--- config.mk ---
export PLATFORM = asap7
export DESIGN_NAME = calc_cmd_arbiter
export DESIGN_NICKNAME = d
export VERILOG_FILES = /design/src/rtl/calc_cmd_pkg.sv /design/src/rtl/calc_rr_pick.sv /design/src/rtl/calc_cmd_arbiter.sv
export SDC_FILE = /design/constraint.sdc
export NUM_CORES = 1
export LEC_CHECK = 0
export ABC_AREA = 1
export BUFFER_PORTS_ARGS = -buffer_cell BUFx2_ASAP7_75t_R
export CORE_MARGIN = 1.5
export CORE_UTILIZATION = 25
export CORNER = WC
export CTS_CLUSTER_SIZE = 16
export DETAILED_ROUTE_END_ITERATION = 10
export GPL_TIMING_DRIVEN = 0
export MAX_ROUTING_LAYER = M5
export PLACE_DENSITY = 0.44
export SLEW_MARGIN = 20
export SYNTH_ARGS = -nofsm -noshare
export SYNTH_HDL_FRONTEND = slang
export SYNTH_SLANG_ARGS = --single-unit
--- constraint.sdc ---
# times in ps, capacitances in fF
create_clock -name i_clk -period 280 [get_ports i_clk]
set_clock_uncertainty 10 [all_clocks]
set_input_delay 56 -clock i_clk [delete_from_list [all_inputs] [get_ports i_clk]]
set_output_delay 56 -clock i_clk [all_outputs]
set_load 3 [all_outputs]
--- src/rtl/calc_cmd_pkg.sv ---
// Shared encodings for the calculator command arbiter: one-hot FSM states
// and the compute operation codes driven on CMD_OPERATION.
package calc_cmd_pkg;

   typedef enum logic [3:0] {
      ST_IDLE  = 4'b0001,
      ST_ISSUE = 4'b0010,
      ST_WAIT  = 4'b0100,
      ST_ACK   = 4'b1000
   } state_e;

   localparam logic OP_ADD = 1'b0;
   localparam logic OP_SUB = 1'b1;

endpackage

--- src/rtl/calc_rr_pick.sv ---
// Round-robin first-set search: starting at i_ptr and wrapping upward,
// returns the index of the first pending request and whether any is pending.
module calc_rr_pick #(
   parameter int NUM_REQ = 2,
   parameter int IDW     = (NUM_REQ > 1) ? $clog2(NUM_REQ) : 1
) (
   input  logic [NUM_REQ-1:0] i_req,
   input  logic [IDW-1:0]     i_ptr,
   output logic [IDW-1:0]     o_grant,
   output logic               o_any
);

   // Scan NUM_REQ positions from the pointer; the first hit wins.
   always_comb begin : p_search
      int unsigned idx;
      logic        found;
      found   = 1'b0;
      o_grant = '0;
      for (int unsigned i = 0; i < NUM_REQ; i++) begin
         idx = (int'(i_ptr) + i) % NUM_REQ;
         if (!found && i_req[idx]) begin
            found   = 1'b1;
            o_grant = IDW'(idx);
         end
      end
      o_any = found;
   end

endmodule

--- src/rtl/calc_cmd_arbiter.sv ---
// Command arbiter for the shared BCD add/sub datapath. Round-robin grants
// one requester, issues a 1-cycle clear/compute pulse, waits for the
// datapath done pulse and acks the winner.
// Optional: define CMD_TIMEOUT_EN for a WAIT-state watchdog that acks with
// REQ_ERR after TIMEOUT_CYCLES cycles without CMD_DONE.
module calc_cmd_arbiter
   import calc_cmd_pkg::*;
#(
   parameter int NUM_REQ        = 2,
   parameter int TIMEOUT_CYCLES = 1024,
   parameter int IDW            = (NUM_REQ > 1) ? $clog2(NUM_REQ) : 1
) (
   input  logic               i_clk,
   input  logic               i_reset_n,
   input  logic [NUM_REQ-1:0] i_req_valid,
   input  logic [NUM_REQ-1:0] i_req_clear,
   input  logic [NUM_REQ-1:0] i_req_op,
   output logic [NUM_REQ-1:0] o_req_ack,
   output logic [NUM_REQ-1:0] o_req_err,
   output logic [IDW-1:0]     o_grant_id,
   output logic               o_busy,
   output logic               o_cmd_clear,
   output logic               o_cmd_compute,
   output logic               o_cmd_operation,
   input  logic               i_cmd_done
);

   if (NUM_REQ < 2 || NUM_REQ > 8 || TIMEOUT_CYCLES < 1) begin : g_param_check
      $error("calc_cmd_arbiter: parameter out of range");
   end

   state_e               r_state, w_state_nxt;
   logic [IDW-1:0]       r_grant, w_grant_nxt;
   logic [IDW-1:0]       r_ptr, w_ptr_nxt;
   logic                 r_cmd_clear, w_cmd_clear_nxt;
   logic                 r_cmd_compute, w_cmd_compute_nxt;
   logic                 r_cmd_op, w_cmd_op_nxt;
   logic [NUM_REQ-1:0]   r_ack, w_ack_nxt;
   logic [IDW-1:0]       w_pick;
   logic                 w_any;

`ifdef CMD_TIMEOUT_EN
   localparam int CW = $clog2(TIMEOUT_CYCLES + 1);
   logic [CW-1:0]        r_cnt, w_cnt_nxt;
   logic [NUM_REQ-1:0]   r_err, w_err_nxt;
`endif

   calc_rr_pick #(
      .NUM_REQ (NUM_REQ),
      .IDW     (IDW)
   ) u_pick (
      .i_req   (i_req_valid),
      .i_ptr   (r_ptr),
      .o_grant (w_pick),
      .o_any   (w_any)
   );

   // State and registered outputs; synchronous active-low reset.
   always_ff @(posedge i_clk) begin
      if (!i_reset_n) begin
         r_state       <= ST_IDLE;
         r_grant       <= '0;
         r_ptr         <= '0;
         r_cmd_clear   <= 1'b0;
         r_cmd_compute <= 1'b0;
         r_cmd_op      <= OP_ADD;
         r_ack         <= '0;
`ifdef CMD_TIMEOUT_EN
         r_cnt         <= '0;
         r_err         <= '0;
`endif
      end else begin
         r_state       <= w_state_nxt;
         r_grant       <= w_grant_nxt;
         r_ptr         <= w_ptr_nxt;
         r_cmd_clear   <= w_cmd_clear_nxt;
         r_cmd_compute <= w_cmd_compute_nxt;
         r_cmd_op      <= w_cmd_op_nxt;
         r_ack         <= w_ack_nxt;
`ifdef CMD_TIMEOUT_EN
         r_cnt         <= w_cnt_nxt;
         r_err         <= w_err_nxt;
`endif
      end
   end

   // Next-state and next-output decode; pulses default low, op/grant hold.
   always_comb begin
      w_state_nxt       = r_state;
      w_grant_nxt       = r_grant;
      w_ptr_nxt         = r_ptr;
      w_cmd_clear_nxt   = 1'b0;
      w_cmd_compute_nxt = 1'b0;
      w_cmd_op_nxt      = r_cmd_op;
      w_ack_nxt         = '0;
`ifdef CMD_TIMEOUT_EN
      w_cnt_nxt         = r_cnt;
      w_err_nxt         = '0;
`endif
      unique case (r_state)
         ST_IDLE: begin
            if (w_any) begin
               w_grant_nxt = w_pick;
               if (i_req_clear[w_pick]) begin
                  w_cmd_clear_nxt = 1'b1;
               end else begin
                  w_cmd_compute_nxt = 1'b1;
                  w_cmd_op_nxt      = i_req_op[w_pick];
               end
               w_state_nxt = ST_ISSUE;
            end
         end
         ST_ISSUE: begin
            w_state_nxt = ST_WAIT;
`ifdef CMD_TIMEOUT_EN
            w_cnt_nxt   = '0;
`endif
         end
         ST_WAIT: begin
            if (i_cmd_done) begin
               w_ack_nxt[r_grant] = 1'b1;
               w_state_nxt        = ST_ACK;
            end
`ifdef CMD_TIMEOUT_EN
            else if (r_cnt == CW'(TIMEOUT_CYCLES - 1)) begin
               w_ack_nxt[r_grant] = 1'b1;
               w_err_nxt[r_grant] = 1'b1;
               w_state_nxt        = ST_ACK;
            end else begin
               w_cnt_nxt = r_cnt + 1'b1;
            end
`endif
         end
         ST_ACK: begin
            w_ptr_nxt   = (r_grant == IDW'(NUM_REQ - 1)) ? '0 : r_grant + 1'b1;
            w_state_nxt = ST_IDLE;
         end
         default: w_state_nxt = ST_IDLE;
      endcase
   end

   assign o_req_ack       = r_ack;
   assign o_grant_id      = r_grant;
   assign o_busy          = (r_state != ST_IDLE);
   assign o_cmd_clear     = r_cmd_clear;
   assign o_cmd_compute   = r_cmd_compute;
   assign o_cmd_operation = r_cmd_op;
`ifdef CMD_TIMEOUT_EN
   assign o_req_err       = r_err;
`else
   assign o_req_err       = '0;
`endif

endmodule

# After elaboration in Yosys (flattened, before gate mapping)

Index checks and enable logic that the tools add are counted.

Register bits after elaboration: 11
Bits of input ports: 9
Output and inout bits: 9

$add $sub $neg: 2
Magnitude comparators: 5
Eq/ne operators: 7
Mux-type cells: 20
Bitwise gates (word level): 1
Reductions and logical operators: 8

Operator list:

| kind                                                                          | count |
|---|---|
| 1-bit 2-to-1 mux                                                              | 16 |
| 4-bit one-hot mux with 3 select lines                                         | 1 |
| 3-bit AND reduction                                                           | 3 |
| 1-bit by 2-bit less-than comparator with 1-bit output (second input constant) | 4 |
| 4-bit 2-to-1 mux                                                              | 2 |
| 4-bit by 1-bit == test with 1-bit output (second input constant)              | 1 |
| 4-bit by 2-bit == test with 1-bit output (second input constant)              | 1 |
| 4-bit by 3-bit == test with 1-bit output (second input constant)              | 1 |
| 4-bit == test (second input constant)                                         | 1 |
| 4-bit by 1-bit inequality test with 1-bit output (second input constant)      | 1 |
| 2-bit AND reduction                                                           | 2 |
| 1-bit adder (second input constant)                                           | 2 |
| 1-bit logical AND                                                             | 2 |
| 2-bit by 1-bit inequality test with 1-bit output (second input constant)      | 1 |
| 2-bit inequality test (second input constant)                                 | 1 |
| 1-bit demux with 1-bit select                                                 | 1 |
| 1-bit >= comparator (second input constant)                                   | 1 |
| 1-bit zero test                                                               | 1 |
| 1-bit NOT                                                                     | 1 |

# Depth between registers and ports, before layout

Gate-level depths: netlist (run 1).

Depth in word-level cells: 10
Mapped depth: 6
Depth with buffers taken out: 6

# Hierarchy

Synthesis (run 1) repeated with hierarchy kept, for this count alone.

Cell total of the unflattened synthesis: 71
Area, all modules: 9.069 µm²

Modules (own cells, without submodules):

| module           | times used | cells each | area an instance (µm²) | sequential area each (µm²) |
|---|---|---|---|---|
| calc_cmd_arbiter | 1          | 67         | 8.763                  | 3.208 |
| calc_rr_pick     | 1          | 4          | 0.306                  | 0.000 |

# Least setup slack after synthesis (run 1)

OpenSTA, ideal clock, no wires.

Path type: flip-flop to flip-flop
Start: register r_state[1]
End: register r_ack[1] (netlist: o_req_ack[1])
Setup time: 27.8 ps
Arrival: 264.6 ps
Data required time: 242.2 ps
Setup slack: -22.4 ps
Stages on the path, launching flop included: 6
Clock period less this slack: 302.4 ps
Cells stage by stage: DFFHQNx1 > AND2x4 > AND3x1 > AND3x1 > BUFx6f > AND2x4

Longest elaborated chain between the ends: 2

Ends and longest elaborated chain:

| element                                  | RTL line                | source |
|---|---|---|
| start: declaration                       | calc_cmd_arbiter.sv:32  | `state_e r_state, w_state_nxt;` |
| start signal: assignment                 | calc_cmd_arbiter.sv:73  | `r_state <= w_state_nxt;` |
| 4-bit by 3-bit == test with 1-bit output | calc_cmd_arbiter.sv:100 | `unique case (r_state)` |
| 3-bit AND reduction (no source line)     | -                       |  |
| end signal: assignment                   | calc_cmd_arbiter.sv:79  | `r_ack <= w_ack_nxt;` |
| end: declaration                         | calc_cmd_arbiter.sv:38  | `logic [NUM_REQ-1:0] r_ack, w_ack_nxt;` |

No other way between the ends.
A chain may end at the register's enable or synchronous reset.

# Worst setup path in the final report (run 1)

Start: register r_state[3]
End: output port o_busy

Longest elaborated chain between the ends: 1

Ends and longest elaborated chain:

| element                                          | RTL line                | source |
|---|---|---|
| 4-bit by 1-bit inequality test with 1-bit output | calc_cmd_arbiter.sv:144 | `assign o_busy = (r_state != ST_IDLE);` |
| end: declaration                                 | calc_cmd_arbiter.sv:21  | `output logic o_busy,` |

No other way between the ends.

==> results_dict.tcl, run 1 <==
set metrics [dict create \
    period_needed_ps 325.7 \
    grt_max_degree 8 \
    pwr-share-clk 0.229 \
    fmax_mhz 3070 \
    n_antenna_cell 0 \
    grt_pass1_vias 552 \
    finalSetupViolations 10 \
    cp_max_fo 2 \
    cts.clk_slew.worst_paths_ps 33 \
    cp_slowest_cell "DFFHQNx1" \
    yosysWarnings 1 \
    status "complete, but fails checks" \
    postLayoutSetupSlackWorst_ps -45.71 \
    syn_area_um2 8.194 \
    synth-compound-area-share 0.1068 \
    internal_power_uw 70.66 \
    min_path_type "input port to register" \
    die_h_um 8.725 \
    combPwrFrac 0.360 \
    finalCoreUtilization 0.4105 \
    drive_gt1_frac 0.5769 \
    cpPeakStageDelay_ps 97 \
    p_per_area_nw_per_um2 8086 \
    insertion_delay_ps 59 \
    floorplan.initialDensity 0.2676 \
    vias 574 \
    endpoint_kind "primary output" \
    place_congestion 0.4962 \
    wl_m3_um 54 \
    cp_top_family "flip-flops" \
    final_hold_viol_count 0 \
    worstPathArrival_ps 260 \
    core.rowCount 20 \
    numCtsBuffers 3 \
    cts_tree "built" \
    power.leakage_nw 162.4 \
    holdPathStages 2 \
    drv_cap 0 \
    switchingPower_uw 30.80 \
    slew_headroom 0.8152 \
    failed_checks "negative setup slack" \
    cts.path.max_buffers 2 \
    yosys.cell_types.count 22 \
    crit_type "register to primary output" \
    cp-start-kind "register" \
    drtPass1Iterations 2 \
    port_buffers 14 \
    synth-xor-area-share 0 \
    worst-path-buf-inv 2 \
    ioPinCount 18 \
    ir_worst_vdd_mv 3.795 \
    wl_m4_um 7 \
    crit_chain "NAND2x2 -> NOR2x1 -> INVx2 -> BUFx6f" \
    syn_to_final_growth_pct 53.38 \
    hold_slack_ps 23.88 \
    drt-m2-wl_um 70 \
    synth-adder-area-share 0 \
    grt_pass1_wl_um 241 \
    drt_iter0_drc 9 \
    rsz0062_at_grt "true" \
    period_share 1.163 \
    crit_cells 4 \
    synth_comb_area_leader "simple AND/OR/NAND/NOR gates" \
    cts.sinks 11 \
    gr-usage-all-layers 0.03331 \
    die_width_um 8.725 \
    swShare 0.3031 \
    die-area_um2 76.13 \
    ys_seq_elements 11 \
    p_seq_frac 0.412 \
    syn_avg_cell_area_um2 0.1223 \
    routed_wl_um 144 \
    cts_max_level 1 \
    wire_per_inst_um 1.000 \
    grt_overflow_total 0 \
    viasPerCell 3.986 \
    routed.top_layer "M5" \
    synth_cells 67 \
    hpwlAfterDp_um 109.5 \
    synthSimpleGateAreaFrac 0.3701 \
    worst_slew_pin_slew_ps 59.13 \
    ys_seq_area_frac 0.3915 \
    root_buffer "BUFx2" \
    drv_slew 0 \
    antenna_left 0 \
    reg2reg_depth 6 \
    required_ps 214 \
    nets 114 \
    drc 0 \
    core_area_um2 30.62 \
]
-- path summary, 6_finish.rpt --
kind	startpoint	end	slack [ps]
setup / recovery	r_state[3]$_SDFFE_PN0P_	o_busy	-46
hold reg to reg	o_cmd_operation$_SDFFE_PN0P_	o_cmd_operation$_SDFFE_PN0P_	94
hold / removal	i_reset_n	r_ptr$_SDFFE_PN0P_	24
setup reg to reg	r_state[0]$_SDFFE_PN1P_	r_state[0]$_SDFFE_PN1P_	-33
-- state kept, by name (all words and copies together) (netlist names) --
| name | cells |
|---|---|
| o_cmd_clear | 1 |
| o_cmd_operation | 1 |
| o_grant_id | 1 |
| o_req_ack | 2 |
| o_cmd_compute | 1 |
| r_ptr | 1 |
| r_state | 4 |
-- power groups by stage --
stage / registers [mW] / logic [mW] / clock network [mW]
floorplan: 0.0434 / 0.0198 / 0
CTS: 0.0418 / 0.0332 / 0.0241
global route: 0.0419 / 0.0384 / 0.0255
global placement: 0.0437 / 0.0248 / 0
detailed placement: 0.0437 / 0.0248 / 0
finish: 0.0418 / 0.0366 / 0.0232
-- Yosys cell counts --
cell type / instances / area [um2]
AND2x2: 3 / 0.2624
AND2x4: 4 / 0.5832
AND3x1: 3 / 0.2624
AO21x1: 1 / 0.08748
AOI21x1: 1 / 0.1166
BUFx2: 2 / 0.1458
BUFx3: 1 / 0.08748
BUFx6f: 1 / 0.1458
DFFHQNx1: 11 / 3.208
INVx1: 12 / 0.5249
INVx2: 1 / 0.05832
INVx3: 1 / 0.07290
NAND2x1: 7 / 0.6124
NAND2x2: 1 / 0.1458
NOR2x1: 5 / 0.4374
NOR2x2: 1 / 0.1458
NOR3x1: 2 / 0.3208
OA21x2: 2 / 0.2041
OAI21x1: 4 / 0.4666
OR2x2: 1 / 0.08748
OR3x1: 2 / 0.1750
TIELOx1: 1 / 0.04374
-- timing repair --
item | 4_1_cts | 5_1_grt
gates cloned | 0 | 0
setup endpoints to repair | 10 | 12
pin swaps | 8 | 5
setup buffers | 12 | 7
resized for setup | 10 | 1
hold buffers | 0 | 0
-- cell families (layout without fill, tap and decap cells) --
| group | Yosys count | in the layout |
|---|---|---|
| simple gates | 29 | 29 |
| buf+inv | 18 | 54 |
| flops | 11 | 11 |
| compound gates | 8 | 8 |
| other cells | 1 | 2 |
-- layer usage --
layer / vias to the layer above / GRT usage
M7: - / -
M6: 0 / -
M5: 0 / 0.02309
M4: 9 / 0.008461
M3: 25 / 0.03852
M2: 273 / 0.05819
M1: 267 / -
-- cells in the final DEF, fill, tap and decap left out, drive strengths merged --
master,instances
BUF,40
INV,14
AND3,3
NOR3,2
OR2,1
AND2,7
OAI21,4
NAND2,8
OR3,2
OA21,2
NOR2,6
AOI21,1
AO21,1
DFFHQN,11
TIELO,2
-- layout make-up --
type	count	area, um2
clock buffer	4	0.2916
buffer	3	0.2333
timing repair buffer	33	2.522
sequential	11	3.208
multi-input combinational	37	4.389
tap	40	1.166
tie	2	0.08748
fill	171	18.05
inverter	14	0.6707
-- stage by stage --
step	setup slack, ps	instances	power (mW)	area [um2]	TNS, ps
after CTS	-49.02	137	0.09912	12.03	-162.8
final	-45.71	144	0.1016	12.57	-244.1
after global placement	-34.05	122	0.06844	10.44	-202.1
after floorplan	-19.65	68	0.06321	8.252	-68.14
after detailed placement	-34.31	122	0.06847	10.44	-197.2
after global routing	-59.34	144	0.1057	12.57	-336.3
Note: power is estimated with default switching activity, not from simulation.
==> run 2, diff against run 1 <==
--- a/config.mk
+++ b/config.mk
@@ -8,13 +8,13 @@
 export ABC_AREA = 1
 export BUFFER_PORTS_ARGS = -buffer_cell BUFx2_ASAP7_75t_R
 export CORE_MARGIN = 1.5
-export CORE_UTILIZATION = 25
+export CORE_UTILIZATION = 35
 export CORNER = WC
 export CTS_CLUSTER_SIZE = 16
 export DETAILED_ROUTE_END_ITERATION = 10
 export GPL_TIMING_DRIVEN = 0
 export MAX_ROUTING_LAYER = M5
-export PLACE_DENSITY = 0.44
+export PLACE_DENSITY = 0.58
 export SLEW_MARGIN = 20
 export SYNTH_ARGS = -nofsm -noshare
 export SYNTH_HDL_FRONTEND = slang
--- a/constraint.sdc
+++ b/constraint.sdc
@@ -3,4 +3,4 @@
 set_clock_uncertainty 10 [all_clocks]
 set_input_delay 56 -clock i_clk [delete_from_list [all_inputs] [get_ports i_clk]]
 set_output_delay 56 -clock i_clk [all_outputs]
-set_load 3 [all_outputs]
+set_load 0.5 [all_outputs]
==> results_dict.tcl, run 2 (synthesis gave the netlist of run 1 again) <==
set metrics [dict create \
    status "complete, but fails checks" \
    failed_checks "negative setup slack" \
    period_needed_ps 331.0 \
    drt_iter0_drc 1 \
    ioPinCount 18 \
    cts.clk_slew.worst_paths_ps 34 \
    finalSetupViolations 10 \
    antenna_left 0 \
    gr-usage-m2 0.05753 \
    grt_pass1_vias 575 \
    rsz0062_at_grt "true" \
    grt_pass1_wl_um 228 \
    cpPeakStageDelay_ps 93 \
    grt-busiest-layer "M3" \
    root_buffer "BUFx2" \
    numCtsBuffers 3 \
    grt.m4_usage 0.01032 \
    n_antenna_cell 0 \
    slew_headroom 0.8202 \
    min_path_type "input port to register" \
    die-area_um2 61.43 \
    drive_gt1_frac 0.5612 \
    drtPass1Iterations 2 \
    viasPerCell 4.402 \
    wl_m3_um 63 \
    largest_reg_flops 4 \
    gr-usage-all-layers 0.04039 \
    floorplan.initialDensity 0.3714 \
    core.rowCount 17 \
    regMostFlops "r_state" \
    cp_slowest_cell "DFFHQNx1" \
    endpoint_kind "primary output" \
    period_share 1.182 \
    grt_max_degree 8 \
    fin_total_pwr_uw 97.45 \
    final_common_cell "BUFx2" \
    insertion_delay_ps 59 \
    postLayoutSetupSlackWorst_ps -51.01 \
    hpwlAfterDp_um 102.3 \
    fmax_mhz 3021 \
    grt_use_m3 0.05830 \
    worst_slew_pin_slew_ps 57.55 \
    crit_chain "INVx2 -> NAND2x2 -> NOR2x1 -> INVx2 -> BUFx3" \
    cts_tree "built" \
    n_fill_cell 126 \
    syn_to_final_growth_pct 46.44 \
    nets 108 \
    worstPathArrival_ps 265 \
    die_h_um 7.838 \
    final_hold_viol_count 0 \
    mostFrequentLayoutCells "30 x BUFx2, 11 x INVx1, 11 x DFFHQNx1, 5 x NOR2x1" \
    drv_cap 0 \
    cp-start-kind "register" \
    port_buffers 14 \
    vias 581 \
    routed_wl_um 140 \
    drt-m2-wl_um 56 \
    ir_worst_vdd_mv 2.285 \
    die_width_um 7.838 \
    postCtsHoldBufs 0 \
    wl_m4_um 7 \
    drv_slew 0 \
    place_congestion 0.5172 \
    wire_per_inst_um 1.061 \
    p_per_area_nw_per_um2 8121 \
    worst_path_most_repeated_cell "INVx2" \
    required_ps 214 \
    grt_overflow_total 0 \
    cts.sinks 11 \
    hold_slack_ps 22.67 \
    crit_type "register to primary output" \
    power.leakage_nw 154.3 \
    cts_max_level 1 \
    cp_max_fo 2 \
    drc 0 \
    core_area_um2 22.06 \
    cts.path.max_buffers 2 \
]
run 2: changes by cell type in the layout (fill, tap and decap cells not counted):
cell	change
BUFx3	-1
BUFx2	-5
NAND2x2	+1
NAND2x1	-1
run 2: metal layers:
metal / share of wire / up-vias
M5: 0.093 / 0
M3: 0.45 / 27
M1: - / 255
M4: 0.050 / 11
M7: 0 / -
M2: 0.40 / 288
M6: 0 / 0
run 2: worst max-delay path, delay by kind of cell, from the launching register on:
family                 cells  cell delay [ps]
flip-flops                 1               93
buffers and inverters      3               64
AND/OR/NAND/NOR            2               48
run 2: per-stage QoR:
| stage | instance area (um2) | setup slack, ps | setup TNS [ps] | std cells | util |
|---|---|---|---|---|---|
| floorplan | 8.252 | -19.59 | -67.86 | 68 | - |
| global placement | 10.26 | -32.45 | -181.8 | 116 | 0.4653 |
| detailed placement | 10.26 | -32.76 | -169.6 | 116 | 0.4653 |
| CTS | 11.80 | -45.05 | -141.8 | 130 | 0.5347 |
| global route | 12.00 | -59.54 | -347.7 | 132 | 0.5440 |
| finish | 12.00 | -51.01 | -288.2 | 132 | 0.5440 |
run 2: report_power, final:
part           switching, mW  internal (mW)  leakage (nW)  total, mW
combinational         0.0148         0.0170           121     0.0320
sequential           0.00155         0.0403          29.4     0.0418
clock                 0.0124         0.0112          3.77     0.0236
run 2: path summary, 6_finish.rpt:
kind / cells past startpoint / startpoint / slack [ps] / to
hold / removal: 2 / i_reset_n / 23 / r_ptr$_SDFFE_PN0P_
setup reg to reg: 6 / r_state[0]$_SDFFE_PN1P_ / -42 / r_state[0]$_SDFFE_PN1P_
setup / recovery: 5 / r_state[0]$_SDFFE_PN1P_ / -51 / o_busy
hold reg to reg: 2 / o_grant_id$_SDFFE_PN0P_ / 90 / o_req_ack[1]$_SDFF_PN0_
run 2: timing repair:
| item | 4_1_cts | 5_1_grt |
|---|---|---|
| resized for setup | 9 | 1 |
| setup buffers | 11 | 2 |
| pin swaps | 5 | 3 |
| endpoints found under the setup margin | 10 | 11 |
run 2: cell type report:
type	count	area [um2]	share of cell area
Clock buffer	4	0.2916	0.02430
Buffer	3	0.2333	0.01944
Multi-Input combinational cell	37	4.447	0.3706
Sequential cell	11	3.208	0.2673
Inverter	14	0.6707	0.05589
Timing Repair Buffer	27	2.070	0.1725
Tie cell	2	0.08748	0.007290
Tap cell	34	0.9914	0.08262
==> run 3, diff against run 2 <==
==> constraint.sdc (replaced) <==
# times in ps, capacitances in fF
create_clock -name i_clk -period 300 [get_ports i_clk]
set_clock_uncertainty 10 [all_clocks]
set_input_delay 60 -clock i_clk [delete_from_list [all_inputs] [get_ports i_clk]]
set_output_delay 60 -clock i_clk [all_outputs]
set_load 0.5 [all_outputs]
==> results_dict.tcl, run 3 (synthesis gave the netlist of run 1 again) <==
set metrics [dict create \
    crit_type "register to primary output" \
    hold_slack_ps 26.49 \
    syn_to_final_growth_pct 42.53 \
    final_common_cell "BUFx2" \
    swShare 0.2909 \
    postLayoutSetupSlackWorst_ps -31.18 \
    place_congestion 0.5195 \
    period_share 1.104 \
    viasPerCell 4.254 \
    core_area_um2 22.06 \
    drt_iter0_drc 10 \
    worstPathArrival_ps 261 \
    cts.sinks 11 \
    p_seq_frac 0.438 \
    floorplan.initialDensity 0.3714 \
    numCtsBuffers 3 \
    cts_tree "built" \
    ir_worst_vdd_mv 2.252 \
    core.rowCount 17 \
    wire_per_inst_um 1.023 \
    pwr-share-clk 0.245 \
    fmax_mhz 3020 \
    gr-usage-all-layers 0.03866 \
    fin_total_pwr_uw 89.09 \
    failed_checks "negative setup slack" \
    ioPinCount 18 \
    period_needed_ps 331.2 \
    internal_power_uw 63.03 \
    die_width_um 7.838 \
    grt_max_degree 8 \
    grt_pass1_wl_um 221 \
    antenna_left 0 \
    status "complete, but fails checks" \
    nets 106 \
    die-area_um2 61.43 \
    cts_max_level 1 \
    required_ps 230 \
    n_antenna_cell 0 \
    endpoint_kind "primary output" \
    hpwlAfterDp_um 104.1 \
    regMostFlops "r_state" \
    drive_gt1_frac 0.5313 \
    vias 553 \
    grt_pass1_vias 581 \
    largest_reg_flops 4 \
    p_per_area_nw_per_um2 7629 \
    cts.clk_slew.worst_paths_ps 35 \
    finalCoreUtilization 0.5294 \
    cp_max_fo 3 \
    drtPass1Iterations 2 \
    insertion_delay_ps 59 \
    finalSetupViolations 3 \
    slew_headroom 0.8028 \
    switchingPower_uw 25.92 \
    place_ws_ps -13.06 \
    min_path_type "input port to register" \
    cts.path.max_buffers 2 \
    mostFrequentLayoutCells "28 x BUFx2, 11 x INVx1, 11 x DFFHQNx1, 6 x NAND2x1, 5 x NOR2x1" \
    grt_overflow_total 0 \
    routed_wl_um 133 \
    port_buffers 14 \
    power.leakage_nw 147.5 \
    combPwrFrac 0.317 \
    drc 0 \
    rsz0062_at_grt "true" \
    cp-start-kind "register" \
    die_h_um 7.838 \
    drv_slew 0 \
    drv_cap 0 \
    final_hold_viol_count 0 \
    worst_slew_pin_slew_ps 63.11 \
    root_buffer "BUFx2" \
]
==> run 3: critical path, stage by stage (launching register included) <==
cell and delay, ps:
DFFHQNx1 95, NAND2x1 34, NOR2x1 31, INVx2 16, BUFx3 25
==> run 3: power by group through the flow <==
stage	Sequential (mW)	Clock [mW]	Combinational (mW)
after global routing	0.0391	0.0233	0.0297
after floorplan	0.0405	0	0.0161
final	0.0390	0.0218	0.0283
after detailed placement	0.0407	0	0.0207
after global placement	0.0407	0	0.0206
after CTS	0.0390	0.0222	0.0251
==> run 3: final timing paths <==
path	startpoint	to	slack (ps)	cells past startpoint
setup / recovery	r_state[2]$_SDFFE_PN0P_	o_busy	-31	4
hold / removal	i_reset_n	o_grant_id$_SDFFE_PN0P_	26	2
setup reg to reg	r_state[2]$_SDFFE_PN0P_	r_state[0]$_SDFFE_PN1P_	-14	6
hold reg to reg	o_cmd_operation$_SDFFE_PN0P_	o_cmd_operation$_SDFFE_PN0P_	93	2
==> run 3: repair_timing <==
item,4_1_cts,5_1_grt
hold buffers,0,0
resized for setup,7,1
pin swaps,4,3
setup endpoints to repair,6,8
setup buffers,7,4
==> run 3: stage by stage <==
step | area (um2) | std cells | TNS, ps
2_1_floorplan | 8.252 | 68 | -0.05301
3_3_place_gp | 10.26 | 116 | -43.00
3_5_place_dp | 10.26 | 116 | -39.65
4_1_cts | 11.24 | 126 | -72.25
5_1_grt | 11.68 | 130 | -108.6
6_report | 11.68 | 130 | -55.31
==> run 3: per-layer routing <==
metal / track usage / wire length [um] / vias to the layer above
M7: - / 0 / -
M6: - / 0 / 0
M5: 0.02519 / 9 / 0
M4: 0.006882 / 4 / 7
M3: 0.05518 / 59 / 22
M2: 0.05922 / 60 / 273
M1: - / - / 251
==> run 3: cell type report <==
cell class,instances,area (um2)
flip-flops and latches,11,3.208
well taps,34,0.9914
inverters,14,0.6707
repair buffers,25,1.866
clock buffers,4,0.2916
multi-input cells,37,4.330
tie cells,2,0.08748
plain buffers,3,0.2333
fillers,137,10.38
